--- src/rtl/fpu_pkg.sv ---
// Shared definitions for the add/sub issue path.
//   - Flag bit indices inside the 5-bit flag vector {inv, ovf, unf, inx, zer}.
//   - ADD_LATENCY: issue-to-result delay of the pipelined adder.
//   - Field slice positions of a packed IEEE-754 single-precision word.
//   - unpack_f(): splits a 32-bit word into sign/exponent/mantissa.
package fpu_pkg;

    localparam int FLG_INV = 4;
    localparam int FLG_OVF = 3;
    localparam int FLG_UNF = 2;
    localparam int FLG_INX = 1;
    localparam int FLG_ZER = 0;
    localparam int FLG_W   = 5;

    localparam int ADD_LATENCY = 2;

    localparam int F_SIGN    = 31;
    localparam int F_EXP_MSB = 30;
    localparam int F_EXP_LSB = 23;
    localparam int F_MAN_MSB = 22;
    localparam int F_MAN_LSB = 0;

    typedef struct packed {
        logic        sign;
        logic [7:0]  exp;
        logic [22:0] man;
    } float_t;

    function automatic float_t unpack_f(input logic [31:0] w);
        float_t f;
        f.sign = w[F_SIGN];
        f.exp  = w[F_EXP_MSB:F_EXP_LSB];
        f.man  = w[F_MAN_MSB:F_MAN_LSB];
        return f;
    endfunction

endpackage

--- src/rtl/rr_arb2.sv ---
// Two-input round-robin arbiter.
//   clk      : clock
//   rst      : synchronous active-low reset
//   valid_i  : request vector {req1, req0}
//   grant_o  : one-hot (or zero) grant vector, combinational from valid_i
// last_grant_q holds the index of the most recent winner; on a contest the
// other requester wins. It resets to 1 so requester 0 wins the first contest.
// Grants are held off while reset is asserted.
module rr_arb2 (
    input  logic       clk,
    input  logic       rst,
    input  logic [1:0] valid_i,
    output logic [1:0] grant_o
);

    logic last_grant_q;
    logic last_grant_d;

    always_comb begin
        grant_o      = 2'b00;
        last_grant_d = last_grant_q;
        if (rst) begin
            grant_o[0] = valid_i[0] & (~valid_i[1] | last_grant_q);
            grant_o[1] = valid_i[1] & (~valid_i[0] | ~last_grant_q);
        end
        if (|grant_o) begin
            last_grant_d = grant_o[1];
        end
    end

    always_ff @(posedge clk) begin
        if (!rst) begin
            last_grant_q <= 1'b1;
        end else begin
            last_grant_q <= last_grant_d;
        end
    end

endmodule

--- src/rtl/fpu_addsub_arbiter.sv ---
// Round-robin issue controller for the pipelined single-precision add/sub.
// Ports:
//   clk, rst                  : clock, synchronous active-low reset
//   req_*_0 / req_*_1         : requester operand channels (valid/ready)
//   add_*  (out)              : operand fields and controls to the adder
//   add_Sz/Ez/Mz/flags (in)   : adder result, LATENCY cycles after issue
//   res_valid_0/1, res_data,
//   res_flags, res_tag        : result return, one-cycle strobe per op
//   sticky_flags_0/1, clr_*   : accumulated exception flags per requester
//   busy                      : any request pending or op in flight
// Handshake: a request transfers in any cycle where req_valid_x and
// req_ready_x are both high; req_ready_x is the grant and depends only on
// the current req_valid inputs. Results carry no backpressure.
module fpu_addsub_arbiter
    import fpu_pkg::*;
#(
    parameter int TAG_W   = 4,
    parameter int LATENCY = ADD_LATENCY
) (
    input  logic             clk,
    input  logic             rst,
    input  logic             req_valid_0,
    input  logic             req_valid_1,
    output logic             req_ready_0,
    output logic             req_ready_1,
    input  logic [31:0]      req_a_0,
    input  logic [31:0]      req_a_1,
    input  logic [31:0]      req_b_0,
    input  logic [31:0]      req_b_1,
    input  logic             req_op_0,
    input  logic             req_op_1,
    input  logic [1:0]       req_rm_0,
    input  logic [1:0]       req_rm_1,
    input  logic [TAG_W-1:0] req_tag_0,
    input  logic [TAG_W-1:0] req_tag_1,
    output logic             add_Sx,
    output logic             add_Sy,
    output logic             add_EOP,
    output logic             add_sub,
    output logic [7:0]       add_Ex,
    output logic [7:0]       add_Ey,
    output logic [22:0]      add_Mx,
    output logic [22:0]      add_My,
    output logic [1:0]       add_rm,
    input  logic             add_Sz,
    input  logic [7:0]       add_Ez,
    input  logic [22:0]      add_Mz,
    input  logic [4:0]       add_flags,
    output logic             res_valid_0,
    output logic             res_valid_1,
    output logic [31:0]      res_data,
    output logic [4:0]       res_flags,
    output logic [TAG_W-1:0] res_tag,
    output logic [4:0]       sticky_flags_0,
    output logic [4:0]       sticky_flags_1,
    input  logic             clr_flags_0,
    input  logic             clr_flags_1,
    output logic             busy
);

    logic [1:0] grant;

    rr_arb2 u_arb (
        .clk     (clk),
        .rst     (rst),
        .valid_i ({req_valid_1, req_valid_0}),
        .grant_o (grant)
    );

    assign req_ready_0 = grant[0];
    assign req_ready_1 = grant[1];

    // Issue decode: selected operands go straight to the adder; all zero when idle.
    logic             issue;
    logic             sel;
    float_t           fa;
    float_t           fb;
    logic             op_sel;
    logic [1:0]       rm_sel;
    logic [TAG_W-1:0] tag_sel;

    always_comb begin
        issue   = |grant;
        sel     = grant[1];
        fa      = '0;
        fb      = '0;
        op_sel  = 1'b0;
        rm_sel  = 2'b00;
        tag_sel = '0;
        if (issue) begin
            fa      = unpack_f(sel ? req_a_1 : req_a_0);
            fb      = unpack_f(sel ? req_b_1 : req_b_0);
            op_sel  = sel ? req_op_1 : req_op_0;
            rm_sel  = sel ? req_rm_1 : req_rm_0;
            tag_sel = sel ? req_tag_1 : req_tag_0;
        end
    end

    assign add_Sx  = fa.sign;
    assign add_Sy  = fb.sign;
    assign add_Ex  = fa.exp;
    assign add_Ey  = fb.exp;
    assign add_Mx  = fa.man;
    assign add_My  = fb.man;
    assign add_rm  = rm_sel;
    // Effective operation: subtract when signs differ for add or match for sub.
    assign add_EOP = fa.sign ^ fb.sign ^ op_sel;
    assign add_sub = add_EOP;

    // Tracker: one slot per pipeline stage, mirrors the adder's fixed latency.
    logic             trk_vld_q [LATENCY];
    logic             trk_id_q  [LATENCY];
    logic [TAG_W-1:0] trk_tag_q [LATENCY];

    always_ff @(posedge clk) begin
        if (!rst) begin
            for (int i = 0; i < LATENCY; i++) begin
                trk_vld_q[i] <= 1'b0;
                trk_id_q[i]  <= 1'b0;
                trk_tag_q[i] <= '0;
            end
        end else begin
            for (int i = LATENCY - 1; i > 0; i--) begin
                trk_vld_q[i] <= trk_vld_q[i-1];
                trk_id_q[i]  <= trk_id_q[i-1];
                trk_tag_q[i] <= trk_tag_q[i-1];
            end
            trk_vld_q[0] <= issue;
            trk_id_q[0]  <= sel;
            trk_tag_q[0] <= tag_sel;
        end
    end

    assign res_valid_0 = trk_vld_q[LATENCY-1] & ~trk_id_q[LATENCY-1];
    assign res_valid_1 = trk_vld_q[LATENCY-1] &  trk_id_q[LATENCY-1];
    assign res_tag     = trk_tag_q[LATENCY-1];
    assign res_data    = {add_Sz, add_Ez, add_Mz};
    assign res_flags   = add_flags;

    // Sticky flags: a clear removes old history but keeps a coincident result.
    logic [4:0] sticky0_q, sticky0_d;
    logic [4:0] sticky1_q, sticky1_d;

    always_comb begin
        sticky0_d = (clr_flags_0 ? 5'b0 : sticky0_q) | (res_valid_0 ? res_flags : 5'b0);
        sticky1_d = (clr_flags_1 ? 5'b0 : sticky1_q) | (res_valid_1 ? res_flags : 5'b0);
    end

    always_ff @(posedge clk) begin
        if (!rst) begin
            sticky0_q <= '0;
            sticky1_q <= '0;
        end else begin
            sticky0_q <= sticky0_d;
            sticky1_q <= sticky1_d;
        end
    end

    assign sticky_flags_0 = sticky0_q;
    assign sticky_flags_1 = sticky1_q;

    logic inflight;
    always_comb begin
        inflight = 1'b0;
        for (int i = 0; i < LATENCY; i++) begin
            inflight = inflight | trk_vld_q[i];
        end
    end

    assign busy = inflight | req_valid_0 | req_valid_1;

endmodule

--- config.mk ---
export PLATFORM = ihp-sg13g2
export DESIGN_NAME = fpu_addsub_arbiter
export DESIGN_NICKNAME = d
export VERILOG_FILES = /design/src/rtl/fpu_pkg.sv /design/src/rtl/rr_arb2.sv /design/src/rtl/fpu_addsub_arbiter.sv
export SDC_FILE = /design/constraint.sdc
export NUM_CORES = 1
export LEC_CHECK = 0
export BUFFER_PORTS_ARGS = -buffer_cell sg13g2_buf_2
export CORE_ASPECT_RATIO = 0.5
export CORE_MARGIN = 18
export CORE_UTILIZATION = 35
export DETAILED_ROUTE_END_ITERATION = 8
export GPL_TIMING_DRIVEN = 0
export PLACE_DENSITY = 0.86
export SLEW_MARGIN = 10
export SYNTH_ARGS = -nofsm -noshare
export SYNTH_HDL_FRONTEND = slang
export SYNTH_SLANG_ARGS = --single-unit
--- constraint.sdc ---
create_clock -name clk -period 1.1 [get_ports clk]
set_input_delay 0.22 -clock clk [delete_from_list [all_inputs] [get_ports clk]]
set_output_delay 0.22 -clock clk [all_outputs]
set_load 0.02 [all_outputs]
# Yosys cells after proc, flatten, opt, wreduce, memory -nomap -nowiden
# Memories as Yosys holds them, arrays and structs flattened.
# Cells that the tools add are included.
[word_totals] ram_bits=12 wordCells=53 n_memories=3 ff_bits=11
[memory_table] name="trk_tag_q" words=2 width=4 read_ports=2 rd_clocked_by_memory_dff=0 write_ports=2 line="fpu_addsub_arbiter.sv:113" source="logic [TAG_W-1:0] trk_tag_q [LATENCY];"
[memory_table] name="trk_id_q" words=2 width=1 read_ports=2 rd_clocked_by_memory_dff=0 write_ports=2 line="fpu_addsub_arbiter.sv:112" source="logic trk_id_q [LATENCY];"
[memory_table] name="trk_vld_q" words=2 width=1 read_ports=2 rd_clocked_by_memory_dff=0 write_ports=2 line="fpu_addsub_arbiter.sv:111" source="logic trk_vld_q [LATENCY];"
[op_classes] mux=23 bitwise=23 n_reduce_logical=1
[ops] op="32-bit two-way mux" count=4
[ops] op="5-bit two-way mux" count=4
[ops] op="4-bit two-way mux" count=4
[ops] op="1-bit bitwise OR" count=11
[ops] op="5-bit bitwise OR" count=2
[ops] op="1-bit two-way mux" count=8
[ops] op="2-bit two-way mux" count=3
[ops] op="1-bit bitwise AND" count=4
[ops] op="1-bit NOT" count=4
[ops] op="2-bit OR reduction" count=1
[ops] op="1-bit XOR" count=2

# Depth between registers and ports, before layout
# Gate-level depths: netlist of the first run.
[logic_depth] depth_word=8 ltp_mapped=8 depth_no_buf=6

# By module
# From an unflattened synthesis of the first run, not the netlist that was laid out.
[unflattened] hier_cells=281 area_unflattened_um2=3482.6
[modules_own_cells] mod="fpu_addsub_arbiter" seq_area_each_um2=1077.8 area_each_um2=3364.7 n_inst=1 cells_per_inst=271
[modules_own_cells] mod="rr_arb2" seq_area_each_um2=49.0 area_each_um2=117.9 n_inst=1 cells_per_inst=10

# Worst setup path after synthesis of the first run
# Ideal clock, no wire load.
[synth_path] kind="input -> output" startpoint="input rst" endpoint="output add_sub" setup_slack_ns=-0.089 arrival_time_ns=0.969 stages=6 cell_sequence="buf_2 -> and2_1 -> a22oi_1 -> xnor2_1 -> xnor2_1 -> buf_1"
[synth_between] elab_chain_len=5 elab_cells_between_ends=10 cone_classes="mux (7); bitwise (2); reduce/logical (1)"
[synth_lines] item="start: declaration" line="fpu_addsub_arbiter.sv:21" source="input logic rst,"
[synth_lines] item="2-bit two-way mux (*)" line="rr_arb2.sv:22" source="if (rst) begin"
[synth_lines] item="32-bit two-way mux, or another cell as far along" line="fpu_addsub_arbiter.sv:91" source="fa = unpack_f(sel ? req_a_1 : req_a_0);"
[synth_lines] item="32-bit two-way mux" line="fpu_addsub_arbiter.sv:90" source="if (issue) begin"
[synth_lines] item="1-bit XOR" line="fpu_addsub_arbiter.sv:107" source="assign add_EOP = fa.sign ^ fb.sign ^ op_sel;"
[synth_lines] item="1-bit XOR (*)" line="fpu_addsub_arbiter.sv:107"
[synth_lines] item="end: declaration" line="fpu_addsub_arbiter.sv:39" source="output logic add_sub,"
# Mark *: on every way between the ends. The rest lies on a longest branch, timed or not.

# Worst setup path after layout of the first run
[layout_path] startpoint="register u_arb.last_grant_q" endpoint="output add_sub"
[layout_between] elab_chain_len=8 elab_cells_between_ends=15 cone_classes="mux (7); bitwise (7); reduce/logical (1)"
[layout_lines] item="start: declaration" line="rr_arb2.sv:16" source="logic last_grant_q;"
[layout_lines] item="start signal: assignment" line="rr_arb2.sv:35" source="last_grant_q <= last_grant_d;"
[layout_lines] item="1-bit NOT" line="rr_arb2.sv:24" source="grant_o[1] = valid_i[1] & (~valid_i[0] | ~last_grant_q);"
[layout_lines] item="1-bit bitwise OR" line="rr_arb2.sv:24"
[layout_lines] item="1-bit bitwise AND" line="rr_arb2.sv:24"
[layout_lines] item="2-bit two-way mux (*)" line="rr_arb2.sv:22"
[layout_lines] item="32-bit two-way mux, or another cell as far along" line="fpu_addsub_arbiter.sv:91"
[layout_lines] item="32-bit two-way mux" line="fpu_addsub_arbiter.sv:90"
[layout_lines] item="1-bit XOR" line="fpu_addsub_arbiter.sv:107"
[layout_lines] item="1-bit XOR (*)" line="fpu_addsub_arbiter.sv:107"
# Marked as above.

==> results of run 1 <==
[routing by layer]
metal   GRT usage (%)  share of wire (%)  vias up
Metal5              0              0.034        -
Metal4              0                9.8        4
Metal3          14.19                 35      348
Metal2          33.23                 55     2152
Metal1              -                  -     1828
[timing repair]
item,4_1_cts,5_1_grt
endpoints found under the setup margin,72,70
pin swaps,20,104
resized for setup,135,198
setup buffers,20,31
[metrics by stage]
stage,utilization (%),instances,TNS [ns],setup WS [ns],total power [uW]
global placement,61.62,650,-9.625,-0.2063,2014
finish,93.16,721,-24.15,-0.4553,3287
CTS,75.38,699,-13.91,-0.2505,2812
floorplan,-,374,-0.05460,-0.05460,1602
global route,93.16,721,-27.18,-0.5232,3377
detailed placement,63.24,674,-37.16,-0.8499,2049
[layout make-up]
type                    count  share of cell area, %
inverters                   8                 0.7448
repair buffers            345                  48.94
plain buffers              64                  8.538
clock buffers               5                  1.181
tie cells                  23                  1.671
multi-input cells         252                  27.57
clock inverters             1                0.05450
flip-flops and latches     23                  11.30
[registers in the layout (all words and copies together), names as in the netlist]
register,cells
sticky_flags_1,5
u_arb.last_grant_q,1
trk_vld_q,2
trk_tag_q,8
trk_id_q,2
sticky_flags_0,5
[path summary, 6_finish.rpt]
check | from | end | slack (ns)
max | u_arb.last_grant_q | add_sub | -0.46
min | req_tag_1[1] | trk_tag_q[0][1] | 0.28
max reg2reg | u_arb.last_grant_q | trk_tag_q[0][3] | -0.12
min reg2reg | trk_tag_q[0][1] | trk_tag_q[0][5] | 0.28
[cell usage after synthesis]
cell	number
dfrbpq_1	23
buf_1	48
buf_4	2
nand2b_1	1
inv_4	1
a21oi_1	68
or4_1	1
o21ai_1	3
nand2_1	117
nand3_1	2
buf_8	3
and2_1	14
nand2_2	21
nor2b_1	11
buf_2	15
xnor2_1	2
inv_1	7
a22oi_1	12
tiehi	1
[worst max-delay path, cell delays in order, from the launching register on]
cell and delay (ns):
dfrbpq_2 0.19, nand2_2 0.04, nand3_1 0.13, buf_4 0.13, buf_16 0.09, inv_16 0.05, buf_1 0.09, nand2_2 0.06
a21oi_2 0.08, xnor2_1 0.13, buf_2 0.12, buf_8 0.08
[logic make-up (layout without fill, tap and decap cells)]
logic type | Yosys count | after routing | synth area share (%)
buf+inv | 76 | 423 | 16.17
flops | 23 | 23 | 28.77
compound gates | 83 | 83 | 19.77
simple gates | 167 | 167 | 34.37
xor+xnor | 2 | 2 | 0.7412
other cells | 1 | 23 | 0.1853
[report_power, final]
part | switching (uW) | internal [uW]
registers | 9.06 | 1170
logic | 718 | 844
clock network | 212 | 338
==> results.yml, run 1 <==
status:
  violations: "setup timing"
  status: "finished, violations left"
finish:
  final_common_cell: "buf_2"
  syn_to_final_growth_pct: 155.0
  multi_input_area_um2: 2754
  fillers: 193
  drive_gt1_share_pct: 69.63
  nets: 907
  postLayoutCellArea_um2: 9988
  antenna_cells: 0
  seq_area_um2: 1129
  layout_common_cells: "228 x buf_2, 88 x nand2_2, 81 x buf_8"
sta:
  slew_violations: 0
  whs_ns: 0.2793
  drv_fanout: 0
  period_share_pct: 141.4
  max_freq_mhz: 643.0
  worstMarginPinSlew_ns: 0.2189
  fin_ws_ns: -0.4553
  period_needed_ns: 1.555
  fin_skew_ns: 0.004218
  hold_violations: 0
  relSlewSlack_pct: 91.27
  rsz0062_at_grt: "yes"
  setup_violations: 74
floorplan:
  fp.coreArea_um2: 10720
  die_h_um: 110.8
  num_io_pins: 309
  die_x_um: 185.6
  rows: 19
  die_area_um2: 20570
  num_tap_cells: 0
  start_util_pct: 36.54
placement:
  place_area_um2: 6780
  io_buffers: 276
  hpwl_um: 15150
  gp_congestion: 0.5870
logic_synthesis:
  avgSynthCellArea_um2: 11.13
  syn-instance-count: 352
  synth_top_area_share_pct: 28.77
  syn_area_um2: 3917
  synth_seq_cells: 23
  seq_area_frac_synth_pct: 28.77
  ys_types: 19
  synth.area.top_cells: "dfrbpq_1 29%, nand2_1 22%, a21oi_1 16%, buf_1 8.9%, nand2_2 5.8%"
  synth_largest_area_cell: "dfrbpq_1"
  ys_warn_count: 1
pwr:
  leakage_uw: 0.2238
  vdd_ir_drop_max_v: 0.006238
  power_density_nw_per_um2: 329.0
clock_tree:
  cts_tree: "built"
  numCtsBuffers: 5
  cts_sinks: 23
  clk_latency_ns: 0.14
  clockBufferDepth: 2
  clkTransAtPathRegs_ns: 0.03
  htree_num_levels: 2
  holdBufCountCts: 0
  clock_tree.root_cell: "buf_8"
route:
  wire_per_inst_um: 36.76
  wl_metal2_um: 14560
  metal4_length_um: 2600
  routed_via_density: 6.008
  postRouteAntennaNets: 0
  route.metal3.wl_um: 9338
  first_iter_violations: 375
  dr_total_vias: 4332
  routed_wl_um: 26500
  drt_pass1_iterations: 5
  drcViolationCount: 0
min_path:
  whs_path_depth: 3
  hold_path_class: "in2reg"
critical_path:
  crit_path_end_kind: "output port"
  reg2reg_depth: 10
  crit_type: "reg2out"
  critical_path_required_ns: 0.88
  arrival_ns: 1.34
  path_max_fanout: 7
  startpoint_type: "flop"
global_route:
  grt_pass1_wl_um: 26140
  grt_usage_pct: 11.30
  grt-ovfl-total: 0
  grt_max_degree: 9
  grt_pass1_vias: 3335
  antenna_found_initial: 0
flow_run:
  drv_cap: 0
Power figures use the tool's default switching activity.
==> run 2, diff against run 1 <==
--- a/config.mk
+++ b/config.mk
@@ -10,8 +10,9 @@
 export CORE_MARGIN = 18
 export CORE_UTILIZATION = 35
 export DETAILED_ROUTE_END_ITERATION = 8
-export GPL_TIMING_DRIVEN = 0
+export GPL_TIMING_DRIVEN = 1
 export PLACE_DENSITY = 0.86
+export SETUP_SLACK_MARGIN = 0.05
 export SLEW_MARGIN = 10
 export SYNTH_ARGS = -nofsm -noshare
 export SYNTH_HDL_FRONTEND = slang
==> run 2 against run 1 <==
  * The flow still finishes with violations (setup timing)
  * Hold slack lost 0.010 ns
  * Critical path depth shrank 4
  * Wire length shrank 8.9%
  * Sequential cell count is the same
  * Die area is the same
==> results.yml, run 2 (synthesis gave the netlist of run 1 again) <==
floorplan:
  die_x_um: 185.6
  die_area_um2: 20570
  fp.coreArea_um2: 10720
  num_io_pins: 309
  num_tap_cells: 0
  rows: 19
  start_util_pct: 36.54
  die_h_um: 110.8
critical_path:
  path_max_fanout: 3
  slowest_stage: "dfrbpq_2"
  cp_top_family: "XOR/XNOR gates"
  critical_path_required_ns: 0.88
  crit_path_end_kind: "output port"
  slowest_delay_ns: 0.19
  arrival_ns: 1.26
  crit_chain: "buf_2 > nand2b_1 > and2_2 > a22oi_1 > xnor2_1 > xnor2_1 > buf_2"
  startpoint_type: "flop"
  crit_type: "reg2out"
  path_buf_inv: 2
global_route:
  grtUsagemetal2_pct: 33.98
  use_metal4_pct: 1.209
  grt-ovfl-total: 0
  grt_pass1_wl_um: 27040
  antenna_found_initial: 0
  grt_usage_pct: 11.84
  grt_max_degree: 9
  busiest_layer: "Metal2"
  grt_pass1_vias: 3327
  grt_util_metal3_pct: 14.58
pwr:
  internal_power_uw: 2299
  power_density_nw_per_um2: 336.0
  combinationalPowerShare_pct: 45.6
  switching_power_uw: 867.5
  p_clk_share_pct: 17.4
  vdd_ir_drop_max_v: 0.006479
  power.share.switching_pct: 27.40
  leakage_uw: 0.2534
  sequentialPowerShare_pct: 37.1
sta:
  setup_violations: 70
  slew_violations: 0
  worstMarginPinSlew_ns: 0.2565
  max_freq_mhz: 674.8
  rsz0062_at_grt: "yes"
  fin_ws_ns: -0.3820
  drv_fanout: 0
  whs_ns: 0.2689
  period_share_pct: 134.7
  hold_violations: 0
  relSlewSlack_pct: 89.77
  fin_skew_ns: 0.003518
  period_needed_ns: 1.482
route:
  drcViolationCount: 0
  routed_wl_um: 24140
  first_iter_violations: 352
  postRouteAntennaNets: 0
  wire_per_inst_um: 37.96
  drt_pass1_iterations: 4
  dr_total_vias: 3848
  routed_via_density: 6.050
status:
  status: "finished, violations left"
  violations: "setup timing"
finish:
  syn_to_final_growth_pct: 140.6
  nets: 822
  fillers: 224
  regMostFlops: "trk_tag_q"
  drive_gt1_share_pct: 77.20
  antenna_cells: 0
  largest_register_ffs: 8
  final_common_cell: "buf_2"
  layout_common_cells: "194 x buf_2, 111 x nand2_2, 85 x buf_8"
clock_tree:
  clockBufferDepth: 2
  htree_num_levels: 2
  clock_tree.root_cell: "buf_8"
  clk_latency_ns: 0.14
  cts_sinks: 23
  clkTransAtPathRegs_ns: 0.03
  numCtsBuffers: 5
  cts_tree: "built"
  holdBufCountCts: 0
flow_run:
  drv_cap: 0
placement:
  io_buffers: 244
  hpwl_um: 13950
  pre_cts_ws_ns: -0.1968
  gp_congestion: 0.5967
min_path:
  hold_path_class: "in2reg"
[run 2: changes by cell type in the layout (fill, tap and decap cells not counted), sizes merged]
cell	previous run	this run
buf	414	329
[run 2: power groups by stage]
stage | registers [uW] | logic, uW | clock network (uW)
detailed placement | 1180 | 858 | 0
floorplan | 1180 | 445 | 0
CTS | 1170 | 1180 | 547
global placement | 1180 | 839 | 0
finish | 1170 | 1440 | 550
global route | 1180 | 1500 | 591
[run 2: metal layers]
metal | wire, um | vias to the layer above
Metal5 | 0 | -
Metal4 | 3010 | 0
Metal1 | - | 1658
Metal2 | 12850 | 1895
Metal3 | 8280 | 295
[run 2: per-stage QoR]
step           cell area (um2)  cells  setup TNS (ns)  utilization (%)  power, uW
5_1_grt                   9424    636          -16.79            87.90       3263
4_1_cts                   8513    626          -9.678            79.40       2900
3_3_place_gp              6739    614          -7.024            62.85       2020
6_report                  9424    636          -13.02            87.90       3167
2_1_floorplan             4262    374        -0.05460                -       1628
3_5_place_dp              6739    614          -8.495            62.85       2040
[run 2: final timing paths]
path,to,depth (start not counted),start,slack [ns]
setup / recovery,add_sub,7,u_arb.last_grant_q,-0.38
hold reg to reg,trk_tag_q[0][6],1,trk_tag_q[0][2],0.27
hold / removal,trk_tag_q[0][3],3,req_tag_1[3],0.27
setup reg to reg,trk_tag_q[0][2],9,u_arb.last_grant_q,0.07
[run 2: repair_timing]
| action | 4_1_cts | 5_1_grt |
|---|---|---|
| pin swaps | 87 | 67 |
| setup buffers | 26 | 12 |
| cloned | 0 | 0 |
| endpoints found under the setup margin | 72 | 73 |
| endpoints found under the hold margin | 0 | 0 |
| resized for setup | 180 | 93 |
[run 2: final cells by class]
class	count	area, um2	share of cell area [%]
Multi-Input combinational cell	252	2838	30.11
Tie cell	23	166.9	1.771
Clock buffer	5	117.9	1.251
Inverter	8	76.20	0.8086
Sequential cell	23	1129	11.98
Timing Repair Buffer	324	5091	54.02
Clock inverter	1	5.443	0.05776
[run 2: worst reg2reg max path, stage by stage (launching register included)]
cell and delay [ns]:
dfrbpq_2 0.19, nand2_2 0.04, nand3_1 0.11, buf_8 0.14, inv_16 0.04, buf_16 0.09
buf_16 0.07, buf_8 0.07, nand2_1 0.06, a21oi_1 0.10
==> run 3, diff against run 2 <==
--- a/config.mk
+++ b/config.mk
@@ -13,6 +13,7 @@
 export GPL_TIMING_DRIVEN = 1
 export PLACE_DENSITY = 0.86
 export SETUP_SLACK_MARGIN = 0.05
+export SKIP_CTS_REPAIR_TIMING = 1
 export SLEW_MARGIN = 10
 export SYNTH_ARGS = -nofsm -noshare
 export SYNTH_HDL_FRONTEND = slang
==> constraint.sdc (replaced) <==
create_clock -name clk -period 1.1 [get_ports clk]
set_input_delay 0.22 -clock clk [delete_from_list [all_inputs] [get_ports clk]]
set_output_delay 0.22 -clock clk [all_outputs]
set_load 0.1 [all_outputs]
==> run 3 against run 2 <==
  * The run now fails in global routing
  * Synthesized cell count is the same
  * Synthesized area is the same
==> results.yml, run 3 <==
status:
  status: "did not finish"
  stop_stage: "global routing"
  tool.error: "[ERROR DPL-0038] Utilization greater than 100%, impossible to legalize"
logic_synthesis:
  syn-instance-count: 352
  ys_warn_count: 1
  yosysMostFrequentCell: "nand2_1"
  seq_area_frac_synth_pct: 28.77
  synthFlopType: "dfrbpq_1"
  synth_seq_cells: 23
  synth_largest_area_cell: "dfrbpq_1"
  synth_top_area_share_pct: 28.77
  syn_area_um2: 3917
  synthTopCellsByCount: "117 x nand2_1, 68 x a21oi_1, 48 x buf_1"
  synth.area.top_cells: "dfrbpq_1 29%, nand2_1 22%, a21oi_1 16%, buf_1 8.9%, nand2_2 5.8%"
  ys_types: 19
  avgSynthCellArea_um2: 11.13
sta:
  crit_endpoint: "add_sub"
  endpoint_type: "output port"
global_route:
  grt_max_degree: 9
clock_tree:
  numCtsBuffers: 5
  clock_tree.root_cell: "buf_8"
  htree_num_levels: 2
  cts_sinks: 23
  clockBufferDepth: 2
placement:
  io_buffers: 244
  hpwl_um: 18880
  gp_congestion: 0.6100
  pre_cts_ws_ns: -0.3570
floorplan:
  num_io_pins: 309
  die_x_um: 185.6
  rows: 19
  die_h_um: 110.8
  start_util_pct: 36.54
run 3: cell counts after synthesis:
No cell type changed its count.
run 3: kinds of logic after synthesis:
group                     count (synthesis)  synth area share (%)
DFF                                      23                 28.77
and+or+nand+nor                         167                 34.37
buffers and inverters                    76                 16.17
AOI/OAI and AO/OA                        83                 19.77
xor gates and xnor gates                  2                0.7412
other                                     1                0.1853
run 3: through the flow:
step / area, um2 / instances
CTS: 9607 / 621
detailed placement: 9484 / 615
global placement: 9484 / 615
floorplan: 4549 / 374
==> run 4, diff against run 3 <==
--- a/config.mk
+++ b/config.mk
@@ -6,13 +6,11 @@
 export NUM_CORES = 1
 export LEC_CHECK = 0
 export BUFFER_PORTS_ARGS = -buffer_cell sg13g2_buf_2
-export CORE_ASPECT_RATIO = 0.5
 export CORE_MARGIN = 18
-export CORE_UTILIZATION = 35
+export CORE_UTILIZATION = 20
 export DETAILED_ROUTE_END_ITERATION = 8
 export GPL_TIMING_DRIVEN = 1
-export PLACE_DENSITY = 0.86
-export SETUP_SLACK_MARGIN = 0.05
+export PLACE_DENSITY_LB_ADDON = 0.15
 export SKIP_CTS_REPAIR_TIMING = 1
 export SLEW_MARGIN = 10
 export SYNTH_ARGS = -nofsm -noshare
==> run 4 against run 3 <==
  * The flow now finishes, with violations (setup timing)
==> results.yml, run 4 (synthesis gave the netlist of run 1 again) <==
pwr:
  vdd_ir_drop_max_v: 0.003353
  leakage_uw: 0.7053
  switching_power_uw: 1321
  power_uw: 3866
  combinationalPowerShare_pct: 55.7
  internal_power_uw: 2544
  sequentialPowerShare_pct: 30.3
  power_density_nw_per_um2: 375.4
  p_clk_share_pct: 14.0
  power.share.switching_pct: 34.17
global_route:
  grt_pass1_wl_um: 24900
  grt-ovfl-total: 0
  antenna_found_initial: 0
  grt_max_degree: 9
  grt_usage_pct: 7.301
  grt_pass1_vias: 3321
finish:
  layout_common_cells: "180 x buf_2, 85 x buf_16, 74 x nand2_2"
  postLayoutCellArea_um2: 10300
  syn_to_final_growth_pct: 162.9
  antenna_cells: 0
  drive_gt1_share_pct: 70.10
  final_common_cell: "buf_2"
  largest_register_ffs: 8
  instances_no_fill: 622
  nets: 808
  regMostFlops: "trk_tag_q"
route:
  dr_total_vias: 3052
  top_layer_used: "Metal4"
  routed_wl_um: 17720
  routed_via_density: 4.907
  wl_metal2_um: 9130
  drt_pass1_iterations: 4
  metal4_length_um: 119
  route.metal3.wl_um: 8475
  postRouteAntennaNets: 0
  wire_per_inst_um: 28.50
  drcViolationCount: 0
  first_iter_violations: 98
min_path:
  hold_path_class: "in2reg"
  hold-path-endpoint: "trk_tag_q[0][1]"
  min_from: "req_tag_1[1]"
  whs_path_depth: 3
placement:
  gp_congestion: 0.6262
  hpwl_um: 15890
  place_area_um2: 9488
  place_inst: 614
  io_buffers: 244
critical_path:
  crit_path_end_kind: "output port"
  crit_path_start: "u_arb.last_grant_q"
  critical_path_required_ns: 0.88
  rr_startpoint: "u_arb.last_grant_q"
  startpoint_type: "flop"
  reg2reg_to: "trk_tag_q[0][2]"
  rrSetupSlack_ns: 0.09
  reg2reg_depth: 9
  crit_type: "reg2out"
  arrival_ns: 1.15
  path_max_fanout: 8
flow_run:
  drv_cap: 0
status:
  violations: "setup timing"
  status: "finished, violations left"
floorplan:
  rows: 36
  num_io_pins: 309
  die_area_um2: 30960
  num_tap_cells: 0
  die_h_um: 176.0
  die_x_um: 176.0
  fp.coreArea_um2: 19010
  start_util_pct: 20.61
sta:
  drv_fanout: 0
  hold_violations: 0
  max_freq_mhz: 730.0
  slew_violations: 0
  rsz0062_at_grt: "yes"
  worstMarginPinSlew_ns: 0.2202
  setup_tns_ns: -14.94
  period_needed_ns: 1.370
  relSlewSlack_pct: 91.22
  setup_violations: 69
  whs_ns: 0.2514
  period_share_pct: 124.5
  fin_ws_ns: -0.2699
  fin_skew_ns: 0.001703
clock_tree:
  cts_tree: "built"
  cts_sinks: 23
  htree_num_levels: 2
  clock_tree.root_cell: "buf_8"
  clkTransAtPathRegs_ns: 0.03
  clockBufferDepth: 2
  numCtsBuffers: 5
  clk_latency_ns: 0.14
-- run 4: routing by layer --
| layer | up-vias | GRT usage (%) |
|---|---|---|
| Metal2 | 1402 | 16.67 |
| Metal3 | 25 | 12.80 |
| Metal1 | 1625 | - |
| Metal5 | - | 0 |
| Metal4 | 0 | 0.1315 |
-- run 4: final cells by class --
| cell class | count | area (um2) |
|---|---|---|
| inverters | 8 | 59.88 |
| clock inverters | 1 | 5.443 |
| tie cells | 23 | 166.9 |
| fillers | 1033 | 8709 |
| multi-input cells | 252 | 2698 |
| repair buffers | 310 | 6122 |
| flip-flops and latches | 23 | 1129 |
| clock buffers | 5 | 117.9 |
-- run 4: worst max-delay path, stage by stage, from the launching register on --
cell and delay, ns:
dfrbpq_2 0.18, nand2_2 0.04, nand3_1 0.12, buf_8 0.13
buf_16 0.08, buf_16 0.08, buf_16 0.08, buf_16 0.07
nand2_2 0.03, a21oi_2 0.08, buf_16 0.11
-- run 4: worst max path at each step --
stage                  to  slack, ns  cells after the start
4_1_cts        add_My[15]      -0.75                     11
3_3_place_gp   add_My[15]      -0.26                     10
2_1_floorplan     add_sub      -0.68                      6
6_report        add_rm[1]      -0.27                     10
5_1_grt        add_My[14]      -0.37                     10
3_5_place_dp   add_My[15]      -0.67                     12
-- run 4: power groups by stage --
stage / Sequential, uW / Clock [uW] / Combinational (uW)
floorplan: 1200 / 0 / 1190
global placement: 1180 / 0 / 2020
detailed placement: 1180 / 0 / 2040
CTS: 1170 / 558 / 2040
global route: 1170 / 599 / 2230
finish: 1170 / 540 / 2150
-- run 4: metrics by stage --
| step | setup WS (ns) | utilization (%) |
|---|---|---|
| 2_1_floorplan | -0.6766 | - |
| 3_3_place_gp | -0.2626 | 49.80 |
| 3_5_place_dp | -0.6677 | 49.91 |
| 4_1_cts | -0.7543 | 50.56 |
| 5_1_grt | -0.3686 | 54.18 |
| 6_report | -0.2699 | 54.18 |
